This run uses the ASAP7 PDK with modified .lib files. The gates' delay, capacitance and power values were changed, so the results differ from those of the original ASAP7. The other PDK files (.lef, .gds, wire RC) are unchanged.

--- config.mk ---
export PLATFORM = asap7
export DESIGN_NAME = cond_branch_unit_flat
export DESIGN_NICKNAME = d
export VERILOG_FILES = /design/src/rtl/cond_branch_if.sv /design/src/rtl/cond_branch_unit.sv /design/src/flat_wrapper.sv
export SDC_FILE = /design/constraint.sdc
export NUM_CORES = 1
export LEC_CHECK = 0
export BC_NLDM_LIB_FILES = /design/modified/asap7sc7p5t_AO_RVT_FF_nldm_211120.lib /design/modified/asap7sc7p5t_INVBUF_RVT_FF_nldm_220122.lib /design/modified/asap7sc7p5t_OA_RVT_FF_nldm_211120.lib /design/modified/asap7sc7p5t_SIMPLE_RVT_FF_nldm_211120.lib /design/modified/asap7sc7p5t_SEQ_RVT_FF_nldm_220123.lib
export BUFFER_PORTS_ARGS = -buffer_cell BUFx2_ASAP7_75t_R
export CELL_PAD_IN_SITES_DETAIL_PLACEMENT = 0
export CELL_PAD_IN_SITES_GLOBAL_PLACEMENT = 2
export CORE_MARGIN = 2.5
export CORE_UTILIZATION = 31
export CORNER = BC
export CTS_CLUSTER_DIAMETER = 50
export DETAILED_ROUTE_END_ITERATION = 8
export GPL_TIMING_DRIVEN = 0
export PLACE_DENSITY = 0.82
export SLEW_MARGIN = 15
export SYNTH_ARGS = -nofsm -noshare
export SYNTH_HDL_FRONTEND = slang
export SYNTH_SLANG_ARGS = --single-unit
export TNS_END_PERCENT = 100
--- constraint.sdc ---
# times in ps, capacitances in fF
create_clock -name clk -period 270 [get_ports clk]
set_clock_uncertainty 15 [all_clocks]
set_input_delay 54 -clock clk [delete_from_list [all_inputs] [get_ports clk]]
set_output_delay 54 -clock clk [all_outputs]
set_load 2 [all_outputs]
--- src/rtl/cond_branch_if.sv ---
// cond_branch_if: ID/EX/flag-register view seen by the conditional branch unit.
// The pipeline side (master) drives branch and flag information and receives
// the stall, taken and flush indications back from the branch unit (slave).
interface cond_branch_if;
  logic       id_valid;
  logic       id_bcond;
  logic       id_cbz;
  logic [3:0] id_cond;
  logic       id_reg_zero;
  logic       ex_setflags;
  logic       ex_negative;
  logic       ex_zero;
  logic       ex_overflow;
  logic       ex_carry_out;
  logic       negative_flag;
  logic       zero_flag;
  logic       overflow_flag;
  logic       carry_out_flag;
  logic       id_stall;
  logic       br_taken;
  logic       flush;

  modport master (
    output id_valid, id_bcond, id_cbz, id_cond, id_reg_zero,
    output ex_setflags, ex_negative, ex_zero, ex_overflow, ex_carry_out,
    output negative_flag, zero_flag, overflow_flag, carry_out_flag,
    input  id_stall, br_taken, flush
  );

  modport slave (
    input  id_valid, id_bcond, id_cbz, id_cond, id_reg_zero,
    input  ex_setflags, ex_negative, ex_zero, ex_overflow, ex_carry_out,
    input  negative_flag, zero_flag, overflow_flag, carry_out_flag,
    output id_stall, br_taken, flush
  );
endinterface

--- src/rtl/cond_branch_unit.sv ---
// cond_branch_unit: resolves B.cond / CBZ branches in ID, emitting a registered
// taken pulse and a FLUSH_SLOTS-cycle flush.
// Optional macro FLAG_FWD_EN: when defined, B.cond uses the flags being
// produced in EX instead of stalling for them (the WAIT state disappears).
module cond_branch_unit #(
  parameter int FLUSH_SLOTS = 2
) (
  input logic        clk,
  input logic        reset,
  cond_branch_if.slave bus
);

`ifdef FLAG_FWD_EN
  typedef enum logic [1:0] {
    IDLE  = 2'd0,
    FLUSH = 2'd1
  } state_t;
`else
  typedef enum logic [1:0] {
    IDLE  = 2'd0,
    FLUSH = 2'd1,
    WAIT  = 2'd2
  } state_t;
`endif

  localparam logic [2:0] LAST_SLOT = 3'(FLUSH_SLOTS - 1);

  state_t     state, state_n;
  logic [2:0] counter, counter_n;
  logic       taken_q, taken_n;
  logic       flush_q, flush_n;
  logic       stall;
  logic       req;
  logic       go;
  logic       hit;
  logic       hit_committed;

  // ARMv8 condition evaluation for a given NZVC set.
  function automatic logic cond_eval(input logic [3:0] cond, input logic n,
                                     input logic z, input logic v, input logic c);
    logic r;
    case (cond)
      4'h0:    r = z;
      4'h1:    r = !z;
      4'h2:    r = c;
      4'h3:    r = !c;
      4'h4:    r = n;
      4'h5:    r = !n;
      4'h6:    r = v;
      4'h7:    r = !v;
      4'h8:    r = c & !z;
      4'h9:    r = !(c & !z);
      4'hA:    r = (n == v);
      4'hB:    r = (n != v);
      4'hC:    r = !z & (n == v);
      4'hD:    r = !(!z & (n == v));
      default: r = 1'b1;
    endcase
    return r;
  endfunction

  assign req = bus.id_valid & (bus.id_bcond | bus.id_cbz);
  assign hit_committed = cond_eval(bus.id_cond, bus.negative_flag, bus.zero_flag,
                                   bus.overflow_flag, bus.carry_out_flag);

`ifdef FLAG_FWD_EN
  logic hit_ex;
  assign hit_ex = cond_eval(bus.id_cond, bus.ex_negative, bus.ex_zero,
                            bus.ex_overflow, bus.ex_carry_out);
`else
  // EX flag values only matter when forwarding; here only ex_setflags is used.
  logic unused_ex_flags;
  assign unused_ex_flags = ^{bus.ex_negative, bus.ex_zero, bus.ex_overflow, bus.ex_carry_out};
`endif

  // Next-state, stall decision and next registered outputs.
  always_comb begin
    state_n   = state;
    counter_n = counter;
    taken_n   = 1'b0;
    flush_n   = 1'b0;
    stall     = 1'b0;
    go        = 1'b0;
    hit       = 1'b0;
    case (state)
      IDLE: begin
        if (req) begin
          if (bus.id_bcond) begin
`ifdef FLAG_FWD_EN
            go  = 1'b1;
            hit = bus.ex_setflags ? hit_ex : hit_committed;
`else
            if (bus.ex_setflags) begin
              stall   = 1'b1;
              state_n = WAIT;
            end else begin
              go  = 1'b1;
              hit = hit_committed;
            end
`endif
          end else begin
            go  = 1'b1;
            hit = bus.id_reg_zero;
          end
        end
      end
`ifndef FLAG_FWD_EN
      WAIT: begin
        go  = 1'b1;
        hit = hit_committed;
      end
`endif
      FLUSH: begin
        if (counter == 3'd0) begin
          state_n = IDLE;
        end else begin
          counter_n = counter - 3'd1;
          flush_n   = 1'b1;
        end
      end
      default: state_n = IDLE;
    endcase
    if (go) begin
      state_n = IDLE;
      if (hit) begin
        taken_n   = 1'b1;
        flush_n   = 1'b1;
        counter_n = LAST_SLOT;
        state_n   = (FLUSH_SLOTS == 1) ? IDLE : FLUSH;
      end
    end
  end

  // State, slot counter and registered outputs, synchronously reset.
  always_ff @(posedge clk) begin
    if (reset) begin
      state   <= IDLE;
      counter <= 3'd0;
      taken_q <= 1'b0;
      flush_q <= 1'b0;
    end else begin
      state   <= state_n;
      counter <= counter_n;
      taken_q <= taken_n;
      flush_q <= flush_n;
    end
  end

  assign bus.id_stall = stall & ~reset;
  assign bus.br_taken = taken_q;
  assign bus.flush    = flush_q;

endmodule

--- src/flat_wrapper.sv ---
// flat-port wrapper written by rule: the top's interface ports become plain ports
module cond_branch_unit_flat 
#(
  parameter int FLUSH_SLOTS = 2
)
  (clk, reset, bus_id_valid, bus_id_bcond, bus_id_cbz, bus_id_cond, bus_id_reg_zero, bus_ex_setflags, bus_ex_negative, bus_ex_zero, bus_ex_overflow, bus_ex_carry_out, bus_negative_flag, bus_zero_flag, bus_overflow_flag, bus_carry_out_flag, bus_id_stall, bus_br_taken, bus_flush);
  cond_branch_if bus_i ();
  input logic clk;
  input logic reset;
  input wire logic [$bits(bus_i.id_valid)-1:0] bus_id_valid;
  input wire logic [$bits(bus_i.id_bcond)-1:0] bus_id_bcond;
  input wire logic [$bits(bus_i.id_cbz)-1:0] bus_id_cbz;
  input wire logic [$bits(bus_i.id_cond)-1:0] bus_id_cond;
  input wire logic [$bits(bus_i.id_reg_zero)-1:0] bus_id_reg_zero;
  input wire logic [$bits(bus_i.ex_setflags)-1:0] bus_ex_setflags;
  input wire logic [$bits(bus_i.ex_negative)-1:0] bus_ex_negative;
  input wire logic [$bits(bus_i.ex_zero)-1:0] bus_ex_zero;
  input wire logic [$bits(bus_i.ex_overflow)-1:0] bus_ex_overflow;
  input wire logic [$bits(bus_i.ex_carry_out)-1:0] bus_ex_carry_out;
  input wire logic [$bits(bus_i.negative_flag)-1:0] bus_negative_flag;
  input wire logic [$bits(bus_i.zero_flag)-1:0] bus_zero_flag;
  input wire logic [$bits(bus_i.overflow_flag)-1:0] bus_overflow_flag;
  input wire logic [$bits(bus_i.carry_out_flag)-1:0] bus_carry_out_flag;
  output wire logic [$bits(bus_i.id_stall)-1:0] bus_id_stall;
  output wire logic [$bits(bus_i.br_taken)-1:0] bus_br_taken;
  output wire logic [$bits(bus_i.flush)-1:0] bus_flush;
  assign bus_i.id_valid = bus_id_valid;
  assign bus_i.id_bcond = bus_id_bcond;
  assign bus_i.id_cbz = bus_id_cbz;
  assign bus_i.id_cond = bus_id_cond;
  assign bus_i.id_reg_zero = bus_id_reg_zero;
  assign bus_i.ex_setflags = bus_ex_setflags;
  assign bus_i.ex_negative = bus_ex_negative;
  assign bus_i.ex_zero = bus_ex_zero;
  assign bus_i.ex_overflow = bus_ex_overflow;
  assign bus_i.ex_carry_out = bus_ex_carry_out;
  assign bus_i.negative_flag = bus_negative_flag;
  assign bus_i.zero_flag = bus_zero_flag;
  assign bus_i.overflow_flag = bus_overflow_flag;
  assign bus_i.carry_out_flag = bus_carry_out_flag;
  assign bus_id_stall = bus_i.id_stall;
  assign bus_br_taken = bus_i.br_taken;
  assign bus_flush = bus_i.flush;
  cond_branch_unit #(.FLUSH_SLOTS(FLUSH_SLOTS)) u_core (.clk(clk), .reset(reset), .bus(bus_i));
endmodule
--- asap7_excerpts/config.mk ---
# Excerpt of asap7/config.mk
# A value set with ?= is a default, which the design's own settings replace.
export DONT_USE_CELLS          = *x1p*_ASAP7* *xp*_ASAP7*
export DONT_USE_CELLS          += SDF* ICG*
export IO_PLACER_H             ?= M4
export IO_PLACER_V             ?= M5
export MIN_ROUTING_LAYER       ?= M2
export MIN_CLK_ROUTING_LAYER   ?= M4
export MAX_ROUTING_LAYER       ?= M7
--- asap7_excerpts/tech.lef ---
# Excerpt of asap7/lef/asap7_tech_1x_201209.lef
LAYER M2
  TYPE ROUTING ;
  DIRECTION HORIZONTAL ;
  WIDTH 0.018 ;
  PITCH 0.045 0.036 ;
END M2
LAYER M3
  TYPE ROUTING ;
  DIRECTION VERTICAL ;
  PITCH 0.036 ;
  WIDTH 0.018 ;
END M3
LAYER M4
  TYPE ROUTING ;
  DIRECTION HORIZONTAL ;
  PITCH 0.048 ;
  WIDTH 0.024 ;
END M4
LAYER M5
  TYPE ROUTING ;
  DIRECTION VERTICAL ;
  PITCH 0.048 ;
  WIDTH 0.024 ;
END M5
LAYER M6
  TYPE ROUTING ;
  DIRECTION HORIZONTAL ;
  PITCH 0.064 ;
  WIDTH 0.032 ;
END M6
LAYER M7
  TYPE ROUTING ;
  DIRECTION VERTICAL ;
  PITCH 0.064 ;
  WIDTH 0.032 ;
  TYPE ROUTING ;
  DIRECTION VERTICAL ;
END M7
# Excerpt of asap7/lef/asap7sc7p5t_28_R_1x_220121a.lef
SITE asap7sc7p5t
  CLASS CORE ;
  SIZE 0.054 BY 0.270 ;
END asap7sc7p5t
--- asap7_excerpts/setRC.tcl ---
# Excerpt of asap7/setRC.tcl
# kohm/um and fF/um, for estimates until the routed wires are extracted.
set_layer_rc -layer M2 -resistance 4.62311E-02 -capacitance 1.84542E-01
set_layer_rc -layer M3 -resistance 3.63251E-02 -capacitance 1.53955E-01
set_layer_rc -layer M4 -resistance 2.03083E-02 -capacitance 1.89434E-01
set_layer_rc -layer M5 -resistance 1.93005E-02 -capacitance 1.71593E-01
set_layer_rc -layer M6 -resistance 1.18619E-02 -capacitance 1.76146E-01
set_layer_rc -layer M7 -resistance 1.25311E-02 -capacitance 1.47030E-01
set_wire_rc -signal -resistance 3.23151E-02 -capacitance 1.73323E-01
set_wire_rc -clock -resistance 5.13971E-02 -capacitance 1.44549E-01
--- asap7_excerpts/modified/cells.lib ---
/* Modified .lib (not the original ASAP7 values) */
/* An excerpt, not the whole library; the values are the modified ones that the flow read. Cells:
   for some kinds of gate, the type with the most instances after synthesis of the first run. It
   also covers part of the worst setup path after synthesis of the first run. Some of that path's
   arcs have their delay table, with only the index points near the path's slews and loads. Where
   several tables fit an arc's edges, the slowest sets its delay; tables that set no delay on this
   path are left out. Further tables are examples, with their first few index points only. Units and
   nominal conditions, the same in each file, are given once. Everything else is left out. */
/* /design/modified/asap7sc7p5t_AO_RVT_FF_nldm_211120.lib (modified) */
library (asap7sc7p5t_AO_RVT_FF_nldm_211120) {
  delay_model : table_lookup;
  capacitive_load_unit (1,ff);
  leakage_power_unit : "1pW";
  time_unit : "1ps";
  voltage_unit : "1V";
  input_threshold_pct_fall : 50;
  input_threshold_pct_rise : 50;
  nom_voltage : 0.77;
  output_threshold_pct_fall : 50;
  output_threshold_pct_rise : 50;
  slew_lower_threshold_pct_fall : 10;
  slew_lower_threshold_pct_rise : 10;
  slew_upper_threshold_pct_fall : 90;
  slew_upper_threshold_pct_rise : 90;
  lu_table_template (delay_template_7x7_x1) {
    variable_1 : input_net_transition;
    variable_2 : total_output_net_capacitance;
  }
  cell (AO21x1_ASAP7_75t_R) {
    area : 0.08748;
    leakage_power () {
      value : 127.944;
    }
    pin (Y) {
      direction : output;
      function : "(A1 * A2) + (B)";
      max_capacitance : 46.08;
      timing () {
        related_pin : "A1";
        timing_sense : positive_unate;
        timing_type : combinational;
        cell_rise (delay_template_7x7_x1) {
          index_1 ("5, 10, 20");
          index_2 ("0.72, 1.44, 2.88");
          values ( \
            "7.13719, 8.45385, 10.8122", \
            "7.64539, 8.96419, 11.3194", \
            "8.48679, 9.82972, 12.21" \
          );
        }
      }
    }
    pin (A1) {
      direction : input;
      capacitance : 0.675809;
    }
    pin (A2) {
      direction : input;
      capacitance : 0.691249;
    }
    pin (B) {
      direction : input;
      capacitance : 0.691565;
    }
  }
}
/* /design/modified/asap7sc7p5t_INVBUF_RVT_FF_nldm_220122.lib (modified) */
library (asap7sc7p5t_INVBUF_RVT_FF_nldm_211120) {
  lu_table_template (delay_template_7x7_x1) {
    variable_1 : input_net_transition;
    variable_2 : total_output_net_capacitance;
  }
  power_lut_template (power_template_7x7_x1) {
    variable_1 : input_transition_time;
    variable_2 : total_output_net_capacitance;
  }
  cell (BUFx6f_ASAP7_75t_R) {
    area : 0.1458;
    leakage_power () {
      value : 339.209;
    }
    pin (Y) {
      direction : output;
      function : "A";
      max_capacitance : 184.32;
      timing () {
        related_pin : "A";
        timing_sense : positive_unate;
        timing_type : combinational;
        cell_fall (delay_template_7x7_x1) {
          index_1 ("5, 10, 20");
          index_2 ("2.88, 5.76");
          values ( \
            "6.18091, 7.04529", \
            "7.0835, 7.94157", \
            "8.71352, 9.58489" \
          );
        }
      }
    }
    pin (A) {
      direction : input;
      capacitance : 1.0132;
    }
  }
  cell (INVx1_ASAP7_75t_R) {
    area : 0.04374;
    leakage_power () {
      value : 47.2935;
    }
    pin (Y) {
      direction : output;
      function : "!A";
      max_capacitance : 46.08;
      internal_power () {
        related_pin : "A";
        rise_power (power_template_7x7_x1) {
          index_1 ("5, 10");
          index_2 ("0.72, 1.44, 2.88");
          values ( \
            "0.13738, 0.141489, 0.14486", \
            "0.132274, 0.134746, 0.137249" \
          );
        }
      }
    }
    pin (A) {
      direction : input;
      capacitance : 0.519624;
    }
  }
  cell (INVx4_ASAP7_75t_R) {
    area : 0.08748;
    pin (Y) {
      direction : output;
      function : "!A";
      max_capacitance : 184.32;
      timing () {
        related_pin : "A";
        timing_sense : negative_unate;
        timing_type : combinational;
        cell_fall (delay_template_7x7_x1) {
          index_1 ("5, 10, 20");
          index_2 ("2.88, 5.76, 11.52");
          values ( \
            "3.70096, 5.11153, 7.83205", \
            "4.59532, 6.3428, 9.14522", \
            "5.77538, 8.05495, 11.5667" \
          );
        }
      }
    }
    pin (A) {
      direction : input;
      capacitance : 1.97091;
    }
  }
}
/* /design/modified/asap7sc7p5t_OA_RVT_FF_nldm_211120.lib (modified) */
library (asap7sc7p5t_OA_RVT_FF_nldm_211120) {
  lu_table_template (delay_template_7x7_x1) {
    variable_1 : input_net_transition;
    variable_2 : total_output_net_capacitance;
  }
  power_lut_template (power_template_7x7_x1) {
    variable_1 : input_transition_time;
    variable_2 : total_output_net_capacitance;
  }
  cell (OA211x2_ASAP7_75t_R) {
    area : 0.11664;
    leakage_power () {
      value : 192.273;
    }
    pin (Y) {
      direction : output;
      function : "(A1 * B * C) + (A2 * B * C)";
      max_capacitance : 92.16;
      timing () {
        related_pin : "A1";
        timing_sense : positive_unate;
        timing_type : combinational;
        cell_fall (delay_template_7x7_x1) {
          index_1 ("5, 10");
          index_2 ("1.44, 2.88");
          values ( \
            "19.6629, 22.113", \
            "20.5762, 23.0381" \
          );
        }
      }
      timing () {
        related_pin : "A2";
        timing_sense : positive_unate;
        timing_type : combinational;
        cell_fall (delay_template_7x7_x1) {
          index_1 ("5, 10");
          index_2 ("1.44, 2.88");
          values ( \
            "19.5905, 22.052", \
            "20.7306, 23.1824" \
          );
        }
      }
      timing () {
        related_pin : "C";
        timing_sense : positive_unate;
        timing_type : combinational;
        when : "(A1 * A2 * B)";
        cell_fall (delay_template_7x7_x1) {
          index_1 ("5, 10, 20");
          index_2 ("1.44, 2.88, 5.76");
          values ( \
            "23.8865, 26.4423, 30.503", \
            "25.2301, 27.7977, 31.8696", \
            "28.1171, 30.689, 34.7477" \
          );
        }
      }
      internal_power () {
        related_pin : "C";
        when : "(!A1 * A2 * B)";
        rise_power (power_template_7x7_x1) {
          index_1 ("5, 10, 20");
          index_2 ("1.44, 2.88, 5.76");
          values ( \
            "0.268477, 0.275495, 0.286298", \
            "0.265987, 0.272768, 0.283664", \
            "0.262897, 0.268626, 0.271967" \
          );
        }
      }
    }
    pin (A1) {
      direction : input;
      capacitance : 0.38964;
    }
    pin (A2) {
      direction : input;
      capacitance : 0.410702;
    }
    pin (B) {
      direction : input;
      capacitance : 0.314652;
    }
    pin (C) {
      direction : input;
      capacitance : 0.322028;
    }
  }
}
/* /design/modified/asap7sc7p5t_SIMPLE_RVT_FF_nldm_211120.lib (modified) */
library (asap7sc7p5t_SIMPLE_RVT_FF_nldm_250407) {
  lu_table_template (delay_template_7x7) {
    variable_1 : input_net_transition;
    variable_2 : total_output_net_capacitance;
  }
  cell (AND3x1_ASAP7_75t_R) {
    area : 0.08748;
    cell_leakage_power : 83.1822;
    leakage_power () {
      value : 83.1822;
    }
    pin (Y) {
      direction : output;
      function : "(A * B * C)";
      max_capacitance : 46.08;
      timing () {
        related_pin : "A";
        timing_sense : positive_unate;
        timing_type : combinational;
        cell_rise (delay_template_7x7) {
          index_1 ("5, 10");
          index_2 ("0.72, 1.44, 2.88");
          values ( \
            "12.1861, 14.1667, 17.5486", \
            "13.1577, 15.1272, 18.5039" \
          );
        }
      }
    }
    pin (A) {
      direction : input;
      capacitance : 0.503058;
    }
    pin (B) {
      direction : input;
      capacitance : 0.471584;
    }
    pin (C) {
      direction : input;
      capacitance : 0.496971;
    }
  }
  cell (NAND2x1_ASAP7_75t_R) {
    area : 0.08748;
    cell_leakage_power : 83.246;
    leakage_power () {
      value : 83.246;
    }
    pin (Y) {
      direction : output;
      function : "(!A) + (!B)";
      max_capacitance : 46.08;
      timing () {
        related_pin : "A";
        timing_sense : negative_unate;
        timing_type : combinational;
        cell_rise (delay_template_7x7) {
          index_1 ("5, 10, 20");
          index_2 ("0.72, 1.44");
          values ( \
            "7.67739, 9.65963", \
            "9.30004, 11.2941", \
            "12.1714, 14.544" \
          );
        }
      }
    }
    pin (A) {
      direction : input;
      capacitance : 1.00345;
    }
    pin (B) {
      direction : input;
      capacitance : 1.00491;
    }
  }
  cell (NOR3x1_ASAP7_75t_R) {
    area : 0.16038;
    cell_leakage_power : 58.6689;
    leakage_power () {
      value : 58.6689;
    }
    pin (Y) {
      direction : output;
      function : "(!A * !B * !C)";
      max_capacitance : 46.08;
      timing () {
        related_pin : "B";
        timing_sense : negative_unate;
        timing_type : combinational;
        cell_rise (delay_template_7x7) {
          index_1 ("5, 10");
          index_2 ("0.72, 1.44");
          values ( \
            "6.06071, 7.49272", \
            "6.98596, 8.44236" \
          );
        }
      }
    }
    pin (A) {
      direction : input;
      capacitance : 1.2343;
    }
    pin (B) {
      direction : input;
      capacitance : 1.20098;
    }
    pin (C) {
      direction : input;
      capacitance : 1.16719;
    }
  }
  cell (OR3x1_ASAP7_75t_R) {
    area : 0.08748;
    cell_leakage_power : 80.0874;
    leakage_power () {
      value : 80.0874;
    }
    pin (Y) {
      direction : output;
      function : "(A) + (B) + (C)";
      max_capacitance : 46.08;
    }
    pin (A) {
      direction : input;
      capacitance : 0.699454;
    }
    pin (B) {
      direction : input;
      capacitance : 0.65611;
    }
    pin (C) {
      direction : input;
      capacitance : 0.691507;
    }
  }
  cell (OR5x1_ASAP7_75t_R) {
    area : 0.11664;
    pin (Y) {
      direction : output;
      function : "(A) + (B) + (C) + (D) + (E)";
      max_capacitance : 46.08;
      timing () {
        related_pin : "A";
        timing_sense : positive_unate;
        timing_type : combinational;
        cell_fall (delay_template_7x7) {
          index_1 ("5, 10, 20");
          index_2 ("0.72, 1.44");
          values ( \
            "16.8772, 19.0399", \
            "17.5577, 19.7214", \
            "19.2643, 21.4275" \
          );
        }
      }
    }
    pin (A) {
      direction : input;
      capacitance : 0.607054;
    }
    pin (B) {
      direction : input;
      capacitance : 0.559051;
    }
    pin (C) {
      direction : input;
      capacitance : 0.556907;
    }
    pin (D) {
      direction : input;
      capacitance : 0.557342;
    }
    pin (E) {
      direction : input;
      capacitance : 0.600964;
    }
  }
  cell (XOR2x2_ASAP7_75t_R) {
    area : 0.16038;
    cell_leakage_power : 209.768;
    leakage_power () {
      value : 209.768;
    }
    pin (Y) {
      direction : output;
      function : "(A * !B) + (!A * B)";
      max_capacitance : 92.16;
      timing () {
        related_pin : "A";
        timing_sense : non_unate;
        timing_type : combinational;
        cell_rise (delay_template_7x7) {
          index_1 ("5, 10, 20");
          index_2 ("1.44, 2.88");
          values ( \
            "23.4709, 26.0977", \
            "24.9618, 27.5928", \
            "27.5547, 30.1879" \
          );
        }
      }
    }
    pin (A) {
      direction : input;
      capacitance : 0.965951;
    }
    pin (B) {
      direction : input;
      capacitance : 1.04929;
    }
  }
}
/* /design/modified/asap7sc7p5t_SEQ_RVT_FF_nldm_220123.lib (modified) */
library (asap7sc7p5t_SEQ_RVT_FF_nldm_220123) {
  lu_table_template (delay_template_7x7) {
    variable_1 : input_net_transition;
    variable_2 : total_output_net_capacitance;
  }
  power_lut_template (passive_power_template_7x1) {
    variable_1 : input_transition_time;
  }
  cell (DFFHQNx1_ASAP7_75t_R) {
    area : 0.2916;
    leakage_power () {
      value : 293.861;
    }
    pin (QN) {
      direction : output;
      function : "IQN";
      max_capacitance : 46.08;
      timing () {
        related_pin : "CLK";
        timing_sense : non_unate;
        timing_type : rising_edge;
        cell_rise (delay_template_7x7) {
          index_1 ("5, 10");
          index_2 ("0.72, 1.44");
          values ( \
            "33.0798, 36.3445", \
            "34.6212, 37.8469" \
          );
        }
      }
    }
    pin (CLK) {
      direction : input;
      capacitance : 0.54289;
      internal_power () {
        when : "(!D * !QN)";
        fall_power (passive_power_template_7x1) {
          index_1 ("5, 10, 20");
          values ( \
            "0.839429, 0.832653, 0.826622" \
          );
        }
      }
    }
    pin (D) {
      direction : input;
      capacitance : 0.646204;
    }
    ff (IQN,IQNN) {
      clocked_on : "CLK";
      next_state : "!D";
    }
  }
}
The following results are with the modified .lib, not the original.
; Yosys cells after proc, flatten, opt, wreduce, memory -nomap -nowiden
; Cells that the tools add are included.
[word_totals]
output_inout_bits = 3
reg_bits = 7
inputBits = 19
wordCells = 74
[classes]
reduce_logical = 11
n_eq_ne = 22
addsub = 1
n_mux = 29
bitwise_logic = 7
[ops]
columns = op, count
row1 = "== test 4 bit, second input constant", 6
row2 = "== test 4 x 3 -> 1 bit, second input constant", 4
row3 = two-way mux 1 bit, 16
row4 = one-hot mux 1 bit (14 select lines), 1
row5 = two-way mux 3 bit, 4
row6 = two-way mux 2 bit, 5
row7 = "== test 4 x 2 -> 1 bit, second input constant", 2
row8 = zero test 1 bit, 6
row9 = "inequality test 3 x 1 -> 1 bit, second input constant", 2
row10 = "inequality test 3 x 2 -> 1 bit, second input constant", 2
row11 = one-hot mux 2 bit (3 select lines), 1
row12 = AND reduction 5 bit, 1
row13 = bitwise AND 1 bit, 4
row14 = "== test 4 x 1 -> 1 bit, second input constant", 1
row15 = zero test 4 bit, 1
row16 = one-hot mux 1 bit (2 select lines), 2
row17 = zero test 3 bit, 1
row18 = "subtractor 3 x 1 -> 3 bit, second input constant", 1
row19 = "== test 2 x 1 -> 1 bit, second input constant", 1
row20 = "== test 2 bit, second input constant", 1
row21 = zero test 2 bit, 1
row22 = "inequality test 2 x 1 -> 1 bit, second input constant", 1
row23 = inverter 1 bit, 2
row24 = OR reduction 2 bit, 1
row25 = other kinds (3), 3

; Longest topological paths before layout
; Gate-level depths: netlist of the first run.
[logic_depth]
word_depth = 10
ltp_mapped = 7
depth_no_buf = 6

; Worst setup path before layout of the first run
; Ideal clock, no wire load.
[synth_path]
path_type = input to register
from = in bus_id_cond[1]
to = reg u_core.counter[1]
t_arrival_ps = 145.4
n_path_buf = 1
t_required_ps = 239.9
cell_stages = 7
path_slack_ps = 94.5
setup_time_ps = 15.1
cell_sequence = INVx4 > OA211x2 > OA211x2 > OR5x1 > OA211x2 > BUFx6f > NOR3x1
[synth_between]
elab_chain_cells = 8
word_cells_on_any_way = 21
cone_classes = eq/ne: 13 / mux: 7 / reduce/logical: 1
[synth_rtl]
columns = element, line
row1 = "start, declared", flat_wrapper.sv:13  ; input wire logic [$bits(bus_i.id_cond)-1:0] bus_id_cond;
row2 = == test 4 bit (tied with other cells), cond_branch_unit.sv:42  ; case (cond)
row3 = one-hot mux 1 bit (14 select lines) *, cond_branch_unit.sv:42
row4 = two-way mux 1 bit, cond_branch_unit.sv:93  ; if (bus.ex_setflags) begin
row5 = two-way mux 1 bit, cond_branch_unit.sv:88  ; if (bus.id_bcond) begin
row6 = two-way mux 1 bit, cond_branch_unit.sv:87  ; if (req) begin
row7 = one-hot mux 1 bit (2 select lines) *, cond_branch_unit.sv:85  ; case (state)
row8 = two-way mux 3 bit *, cond_branch_unit.sv:125  ; if (hit) begin
row9 = two-way mux 3 bit *, cond_branch_unit.sv:123  ; if (go) begin
row10 = "end signal, assigned", cond_branch_unit.sv:143  ; counter <= counter_n;
row11 = "end, declared", cond_branch_unit.sv:29  ; logic [2:0] counter, counter_n;
; Mark *: on every way between the ends. The rest lies on a longest branch, timed or not.
; A chain may end at the register's enable or synchronous reset.

; Final worst setup path of the first run
[layout_path]
from = in bus_id_cond[1]
to = reg u_core.taken_q (netlist: u_core.bus.br_taken)
[layout_between]
elab_chain_cells = 7
word_cells_on_any_way = 20
cone_classes = eq/ne: 13 / mux: 6 / reduce/logical: 1
[layout_rtl]
columns = element, line
row1 = == test 4 bit (tied with other cells), cond_branch_unit.sv:42
row2 = one-hot mux 1 bit (14 select lines) *, cond_branch_unit.sv:42
row3 = two-way mux 1 bit, cond_branch_unit.sv:93
row4 = two-way mux 1 bit, cond_branch_unit.sv:88
row5 = two-way mux 1 bit, cond_branch_unit.sv:87
row6 = one-hot mux 1 bit (2 select lines) *, cond_branch_unit.sv:85
row7 = two-way mux 1 bit *, cond_branch_unit.sv:125
row8 = "end signal, assigned", cond_branch_unit.sv:144  ; taken_q <= taken_n;
row9 = "end, declared", cond_branch_unit.sv:30  ; logic taken_q, taken_n;
; Marks and branches as above.

; The excerpt's cells in the synthesized netlist of the first run
[synth_cell_usage]
columns = cell, count, total_area_um2
row1 = INVx1, 15, 0.656
row2 = DFFHQNx1, 7, 2.041
row3 = AND3x1, 7, 0.612
row4 = OA211x2, 6, 0.700
row5 = AO21x1, 6, 0.525
row6 = XOR2x2, 3, 0.481
row7 = OR3x1, 3, 0.262
row8 = NOR3x1, 2, 0.321
row9 = BUFx6f, 1, 0.146
row10 = OR5x1, 1, 0.117
row11 = INVx4, 1, 0.087
row12 = NAND2x1, 1, 0.087
row13 = other types (7), 17, 1.837
row14 = all cells, 70, 7.873

; Slew, load and delay along the worst setup path after synthesis of the first run
; Ideal clock, no wire load.
[synth_path_start]
path_type = input to register
input_arrival_ps = 54.0
[synth_arcs]
columns = cell, arc, edge_in_out, input_transition_ps, fanout, output_load_fF, arc_delay_ps
row1 = INVx4, A->Y, rise->fall, 0.0, 5, 2.62, 2.7
row2 = OA211x2, C->Y, fall->fall, 2.8, 1, 0.39, 21.4
row3 = OA211x2, A1->Y, fall->fall, 7.6, 1, 0.61, 18.7
row4 = OR5x1, A->Y, fall->fall, 8.0, 1, 0.41, 16.4
row5 = OA211x2, A2->Y, fall->fall, 6.5, 1, 1.01, 19.2
row6 = BUFx6f, A->Y, fall->fall, 9.0, 6, 4.23, 7.3
row7 = NOR3x1, B->Y, fall->rise, 3.7, 1, 0.65, 5.7
[synth_capture]
t_arrival_ps = 145.4
t_required_ps = 239.9
path_slack_ps = 94.5

The following results are with the modified .lib, not the original.
==> results of run 1 <==
[worst paths after layout]
path / start / to / slack, ps / depth (start not counted)
setup reg to reg: u_core.state[0]$_SDFFE_PP0P_ / u_core.counter[0]$_SDFF_PP0_ / 138 / 5
setup / recovery: bus_id_cond[1] / u_core.bus.br_taken$_SDFF_PP0_ / 97 / 8
hold reg to reg: u_core.state[0]$_SDFFE_PP0P_ / u_core.state[1]$_SDFFE_PP0P_ / 24 / 1
hold / removal: u_core.state[0]$_SDFFE_PP0P_ / u_core.state[1]$_SDFFE_PP0P_ / 24 / 1
[through the flow]
stage | cell area (µm²) | power (mW) | hold slack, ps | util | setup slack [ps]
2_1_floorplan | 7.87 | 0.0676 | 20.4 | - | 94.5
3_3_place_gp | 10.1 | 0.0756 | 23.4 | 0.443 | 81.4
3_5_place_dp | 10.1 | 0.0755 | 24.0 | 0.443 | 81.3
4_1_cts | 10.4 | 0.107 | 24.0 | 0.458 | 97.2
5_1_grt | 10.4 | 0.110 | 24.7 | 0.458 | 94.3
6_report | 10.4 | 0.106 | 23.5 | 0.458 | 97.1
[synthesized netlist by cell type]
library cell	n	area (µm²)
BUFx6f	1	0.146
INVx1	15	0.656
AND3x1	7	0.612
AND5x1	2	0.233
NOR3x1	2	0.321
INVx4	1	0.0875
AND4x1	4	0.408
AND2x2	2	0.175
OA211x2	6	0.700
AO21x1	6	0.525
OA21x2	4	0.408
XNOR2x2	2	0.321
OR5x1	1	0.117
NAND2x1	1	0.0875
AND4x2	1	0.117
OR3x1	3	0.262
XOR2x2	3	0.481
DFFHQNx1	7	2.04
NOR2x1	2	0.175
[registers in the layout, summed over array words and instances (netlist names)]
name	cells
u_core.counter	3
u_core.bus.flush	1
u_core.state	2
u_core.bus.br_taken	1
[layer usage]
metal / vias to the layer above / part of all wire
M1: 287 / -
M2: 304 / 0.48
M3: 20 / 0.34
M4: 9 / 0.078
M5: 0 / 0.090
M6: 0 / 0
M7: - / 0
[worst register-to-register path, delay by kind of cell (launching register included)]
kind            cells  stage delay, ps
buf+inv             1               6
compound gates      2              38
flops               1              42
simple gates        2              27
[cell type report]
| cell class | instances | share of cell area |
|---|---|---|
| buffer | 1 | 0.0140 |
| clock buffer | 4 | 0.0321 |
| inverter | 16 | 0.0712 |
| multi-input combinational | 46 | 0.473 |
| sequential | 7 | 0.196 |
| tap | 34 | 0.0950 |
| timing repair buffer | 17 | 0.119 |
[logic make-up after synthesis]
logic type | after synthesis
DFF | 7
AOI/OAI and AO/OA | 16
xor gates and xnor gates | 5
and+or+nand+nor | 25
buffers and inverters | 17
[power breakdown]
part           total (mW)  internal, mW  switching (mW)
Sequential         0.0496        0.0483         0.00131
Combinational      0.0250        0.0140          0.0109
Clock              0.0319        0.0178          0.0140
==> summary.txt, run 1 <==
Cells and area
  – Fill cell count: between 100 and 150
  – Antenna diodes: 0
  – Fin cells: 125
  – Commonest non-fill, non-tap cells in the layout: 20 x BUFx2, 15 x INVx1, 7 x AND3x1, 7 x DFFHQNx1
  – Footprint of the multi-input gates: 4.94 µm²
  – Share of cells above drive strength 1: 0.451
  – Final #Nets: approximately 110
  – Storage cell area: 2.04 µm²
  – Most common cell after layout, fill and taps aside: BUFx2
  – Synth-to-layout area growth: 32.6%

Global routing
  – First-pass GRT wire length: 269 µm
  – Gr usage total: 0.0208
  – GRT M3 Usage: 0.0286
  – M4 Resource Use GR: 0.00968
  – Grt peak-use layer: M2
  – Vias in the first global route: 602
  – M2 Use GR: 0.0477
  – Largest net degree at the start of global routing: 8
  – Remaining global-route overflow: 0

STA
  – Final number of max-transition violations: 0
  – Slew HR: 0.898
  – Final worst-path cycle share: 0.640
  – Post-route minimum period: 173 ps
  – Max Fclk: 5.78 GHz
  – Setup_tns: 0 ps
  – Worst Tran Pin Value: 32.8 ps
  – # setup viols final: 0
  – Final Hold Fails: 0
  – RSZ-0062 raised after global routing: no

Logic synthesis
  – Seq cells post-synth: 7
  – XOR/XNOR Fraction of Synth Area: 0.102
  – Syn_nets: between 80 and 90
  – Yosys warns: 1
  – Register area share after synthesis: 0.259
  – Post-synth cell types: 19
  – Synth Area per Inst: 0.112 µm²
  – Post-synthesis adder-cell area fraction: 0
  – Cell Area, Synth: 7.87 µm²
  – Post-synthesis compound-gate area fraction: 0.207
  – Main combinational cell family by area after synthesis: simple AND/OR/NAND/NOR gates
  – Simple-gate share of the synthesized area: 0.319
  – Post-Syn Instances: 70

Routing
  – Vias: 620
  – DR WL/cell: ~1.3 µm
  – DRT antenna net count: 0
  – DRT Wirelength: 166 µm
  – Remaining DRCs: 0
  – M3 wire length: around 57 µm
  – First-pass iteration count of the detailed router: 2
  – Routed vias/inst: 4.96
  – Violation count after the first detailed-route iteration: 16
  – Post-route M2 wirelength: 80 µm
  – M4 routed WL: 13 µm

Worst setup path
  – Worst path max stage delay: 22 ps
  – CP Data Required Time: approximately 260 ps
  – Max FO, Critical Path: 6
  – Data arrival time of the critical path: 166 ps
  – Setup crit start kind: input port
  – Crit path capture type: flip-flop
  – Delay-heaviest family, CP: compound AO/OA/AOI/OAI gates
  – Worst setup path class: input port to flip-flop
  – CP Cell Sequence: BUFx2 > INVx4 > OA211x2 > OA211x2 > OR5x1 > OA211x2 > BUFx6f > OA21x2
  – Most frequent CP cell: OA211x2
  – Critical path's slowest cell: OA211x2
  – CP bufs+invs: 3

CTS
  – H-tree Lvls: 1
  – Post-CTS Setup Bufs: 0
  – # clock sinks: 7
  – Cts hold-fix bufs: 0
  – CTS buffer count: 3
  – # resized after CTS: 0
  – Worst-Skew Late Latency: 14 ps
  – CTS max path bufs: 2
  – CTS tree: built
  – CTS root buf: BUFx2
  – Reg clk slew, reported paths: between 6 and 7 ps

Min path
  – Worst hold-check path type: flip-flop to flip-flop

Place
  – Inst Count DP: 121
  – Gpl congestion: 0.461
  – Post-DP HPWL: 142 µm
  – PortBufs: 17

Floorplanning
  – Die H: roughly 10 µm
  – Die X: 10.0 µm
  – Io pins: 22
  – Initial core utilization: 0.345
  – Row count: 17
  – Die area: 101 µm²
  – Core area: 22.8 µm²

Run
  – Max Cap Viol: 0

Run status
  – Outcome: finished clean

Power
  – Peak supply drop: roughly 4.2 mV
  – Leakage: 9.81 nW
  – Power per cell area: 10,200 mW/mm²
(Power assumes the default switching activity.)
==> inputs of run 2 (changes only) <==
CORE_UTILIZATION = 28   (was 31)
PLACE_DENSITY = 0.75   (was 0.82)
clock period = 160 ps   (was 270 ps; I/O delays follow)
The following results are with the modified .lib, not the original.
==> summary.txt, run 2 (synthesis results as in run 1) <==
Cells and area
  – Synth-to-layout area growth: 33.3%
  – Final instance area: 10.5 µm² (+0.56%)
  – Fill cell count: 149 (+9.6%)
  – Largest registers: u_core.counter: 3 flops, u_core.state: 2 flops
  – Antenna diodes: 0 (unchanged)
  – Most common cell after layout, fill and taps aside: BUFx2
  – Reg with most FFs: u_core.counter
  – Share of cells above drive strength 1: 0.451 (unchanged)
  – Max FFs per register: 3 (unchanged)
  – Finished Core Util: 0.412 (-0.0454)
  – Final #Nets: 111 (unchanged)
  – Commonest non-fill, non-tap cells in the layout: 20 x BUFx2, 15 x INVx1, 7 x AND3x1, 7 x DFFHQNx1

Global routing
  – Vias in the first global route: 660 (+9.6%)
  – Remaining global-route overflow: 0 (unchanged)
  – First-pass GRT wire length: 290 µm (+7.8%)
  – Gr usage total: 0.0208 (-0.0000838)
  – Largest net degree at the start of global routing: 8 (unchanged)

Worst setup path
  – Max FO, Critical Path: 6 (unchanged)
  – Data arrival time of the critical path: 144 ps (-22 ps)
  – Worst r2r src: u_core.state[0]$_SDFFE_PP0P_
  – Most frequent CP cell: OA211x2
  – CP Capture Point: u_core.counter[0]$_SDFF_PP0_
  – Reg2reg setup slack: 27 ps (-111 ps)
  – Worst setup path class: input port to flip-flop
  – R2R cell count: 5 (unchanged)
  – Reg2reg end: u_core.counter[0]$_SDFF_PP0_
  – Worst path max stage delay: 22 ps (about the same)
  – Setup crit start kind: input port
  – Critical path's slowest cell: OA211x2
  – Crit path capture type: flip-flop
  – CP Cell Sequence: BUFx2 > INVx4 > OA211x2 > OA211x2 > OR5x1 > OA211x2 > BUFx6f > OA21x2
  – CP Data Required Time: 153 ps (-110 ps)
  – Crit path from: bus_id_cond[1]

CTS
  – H-tree Lvls: 1 (unchanged)
  – CTS buffer count: 3 (unchanged)
  – Cts hold-fix bufs: 0 (unchanged)
  – Post-CTS Setup Bufs: 0 (unchanged)
  – CTS tree: built
  – # clock sinks: 7 (unchanged)
  – CTS max path bufs: 2 (unchanged)
  – Reg clk slew, reported paths: 6 ps (about the same)
  – Worst-Skew Late Latency: 14 ps (about the same)
  – CTS root buf: BUFx2
  – # resized after CTS: 0 (unchanged)

Routing
  – Post-route M2 wirelength: 79 µm (-1.3%)
  – Remaining DRCs: 0 (unchanged)
  – DR WL/cell: 1.38 µm (+3.8%)
  – Violation count after the first detailed-route iteration: 26 (+10)
  – Vias: 644 (+3.9%)
  – DRT antenna net count: 0 (unchanged)
  – First-pass iteration count of the detailed router: 2 (unchanged)
  – M3 wire length: 64 µm (+12%)
  – DRT Wirelength: 175 µm (+5.4%)
  – Routed vias/inst: 5.07 (+2.2%)
  – M4 routed WL: 18 µm (+38%)

Power
  – Sw power: 0.0445 mW (+69%)
  – Cell internal pwr: 0.135 mW (+69%)
  – Switching power share of the total: 0.247 (+0.000531)
  – Leakage: 9.81 nW (unchanged)
  – Flop pwr share: 0.466 (about the same)
  – Power per cell area: 17,100 mW/mm² (+68%)
  – Power share of the combinational group: 0.236 (about the same)
  – Peak supply drop: 8.43 mV (+100%)
  – Clock power frac: 0.298 (about the same)

STA
  – Final worst-path cycle share: 0.940
  – Hold_ws: 13.5 ps (-10.1 ps)
  – Worst Tran Pin Value: 33.1 ps (+0.312 ps)
  – Max Fclk: 6.65 GHz
  – RSZ-0062 raised after global routing: no
  – Final Hold Fails: 0 (unchanged)
  – Post-route minimum period: 150 ps
  – # setup viols final: 0 (unchanged)
  – Final number of max-transition violations: 0 (unchanged)
  – Slew HR: 0.897 (-0.000976)

Place
  – PortBufs: 17 (unchanged)
  – Area post-placement: 10.2 µm² (+0.58%)
  – Post-DP HPWL: 150 µm (+5.2%)
  – Gpl congestion: 0.471 (+2.3%)

Floorplanning
  – Io pins: 22 (unchanged)
  – Row count: 18 (+1)
  – Die H: 10.3 µm (+2.6%)
  – Die X: 10.3 µm (+2.6%)
  – Initial core utilization: 0.309 (-0.0360)
  – Die area: 106 µm² (+5.3%)
  – Core area: 25.5 µm² (+12%)

Run
  – Max Cap Viol: 0 (unchanged)

Min path
  – Worst hold-check path type: input port to flip-flop

Run status
  – Outcome: finished clean
run 2: cell counts in the layout (fill, tap and decap cells not counted):
Identical to the previous run, type by type.
run 2: area by class of cell:
class | instances | area [µm²] | area share
Clock buffer | 4 | 0.335 | 0.0319
Buffer | 1 | 0.146 | 0.0139
Multi-Input combinational cell | 46 | 4.94 | 0.471
Inverter | 16 | 0.744 | 0.0708
Sequential cell | 7 | 2.04 | 0.194
Tap cell | 36 | 1.05 | 0.100
Timing Repair Buffer | 17 | 1.24 | 0.118
run 2: metrics by stage:
stage                     setup TNS (ps)  std cells  total power [mW]  setup slack, ps
after floorplan                        0         70             0.114             6.52
after global routing                   0        127             0.186             7.64
after global placement             -32.9        123             0.128            -6.31
after CTS                              0        127             0.181             9.70
final                                  0        127             0.180             9.57
after detailed placement           -32.5        123             0.128            -6.20
run 2: worst min-delay path by stage:
stage	from	end	slack (ps)	cells past startpoint
after floorplan	reset	u_core.counter[1]$_SDFF_PP0_	20	2
after global placement	u_core.state[0]$_SDFFE_PP0P_	u_core.state[1]$_SDFFE_PP0P_	23	1
after detailed placement	u_core.state[0]$_SDFFE_PP0P_	u_core.state[1]$_SDFFE_PP0P_	23	1
after CTS	reset	u_core.counter[1]$_SDFF_PP0_	13	3
after global routing	reset	u_core.counter[1]$_SDFF_PP0_	13	3
final	reset	u_core.counter[1]$_SDFF_PP0_	13	3
run 2: worst max-delay path, delay by kind of cell:
kind / cells / cell delay, ps
AO/OA/AOI/OAI: 4 / 74
buffers and inverters: 3 / 20
AND/OR/NAND/NOR: 1 / 17
run 2: power by group through the flow:
stage	registers, mW	logic [mW]	clock network (mW)
floorplan	0.0846	0.0295	0
global placement	0.0849	0.0428	0
detailed placement	0.0850	0.0428	0
CTS	0.0838	0.0429	0.0546
global route	0.0839	0.0452	0.0574
finish	0.0837	0.0424	0.0536
run 2: metal layers:
metal | GRT usage | part of all wire | up-vias
M7 | 0 | 0 | -
M6 | 0 | 0 | 0
M5 | 0.0116 | 0.069 | 0
M4 | 0.0144 | 0.10 | 6
M3 | 0.0310 | 0.37 | 34
M2 | 0.0462 | 0.45 | 317
M1 | - | - | 287
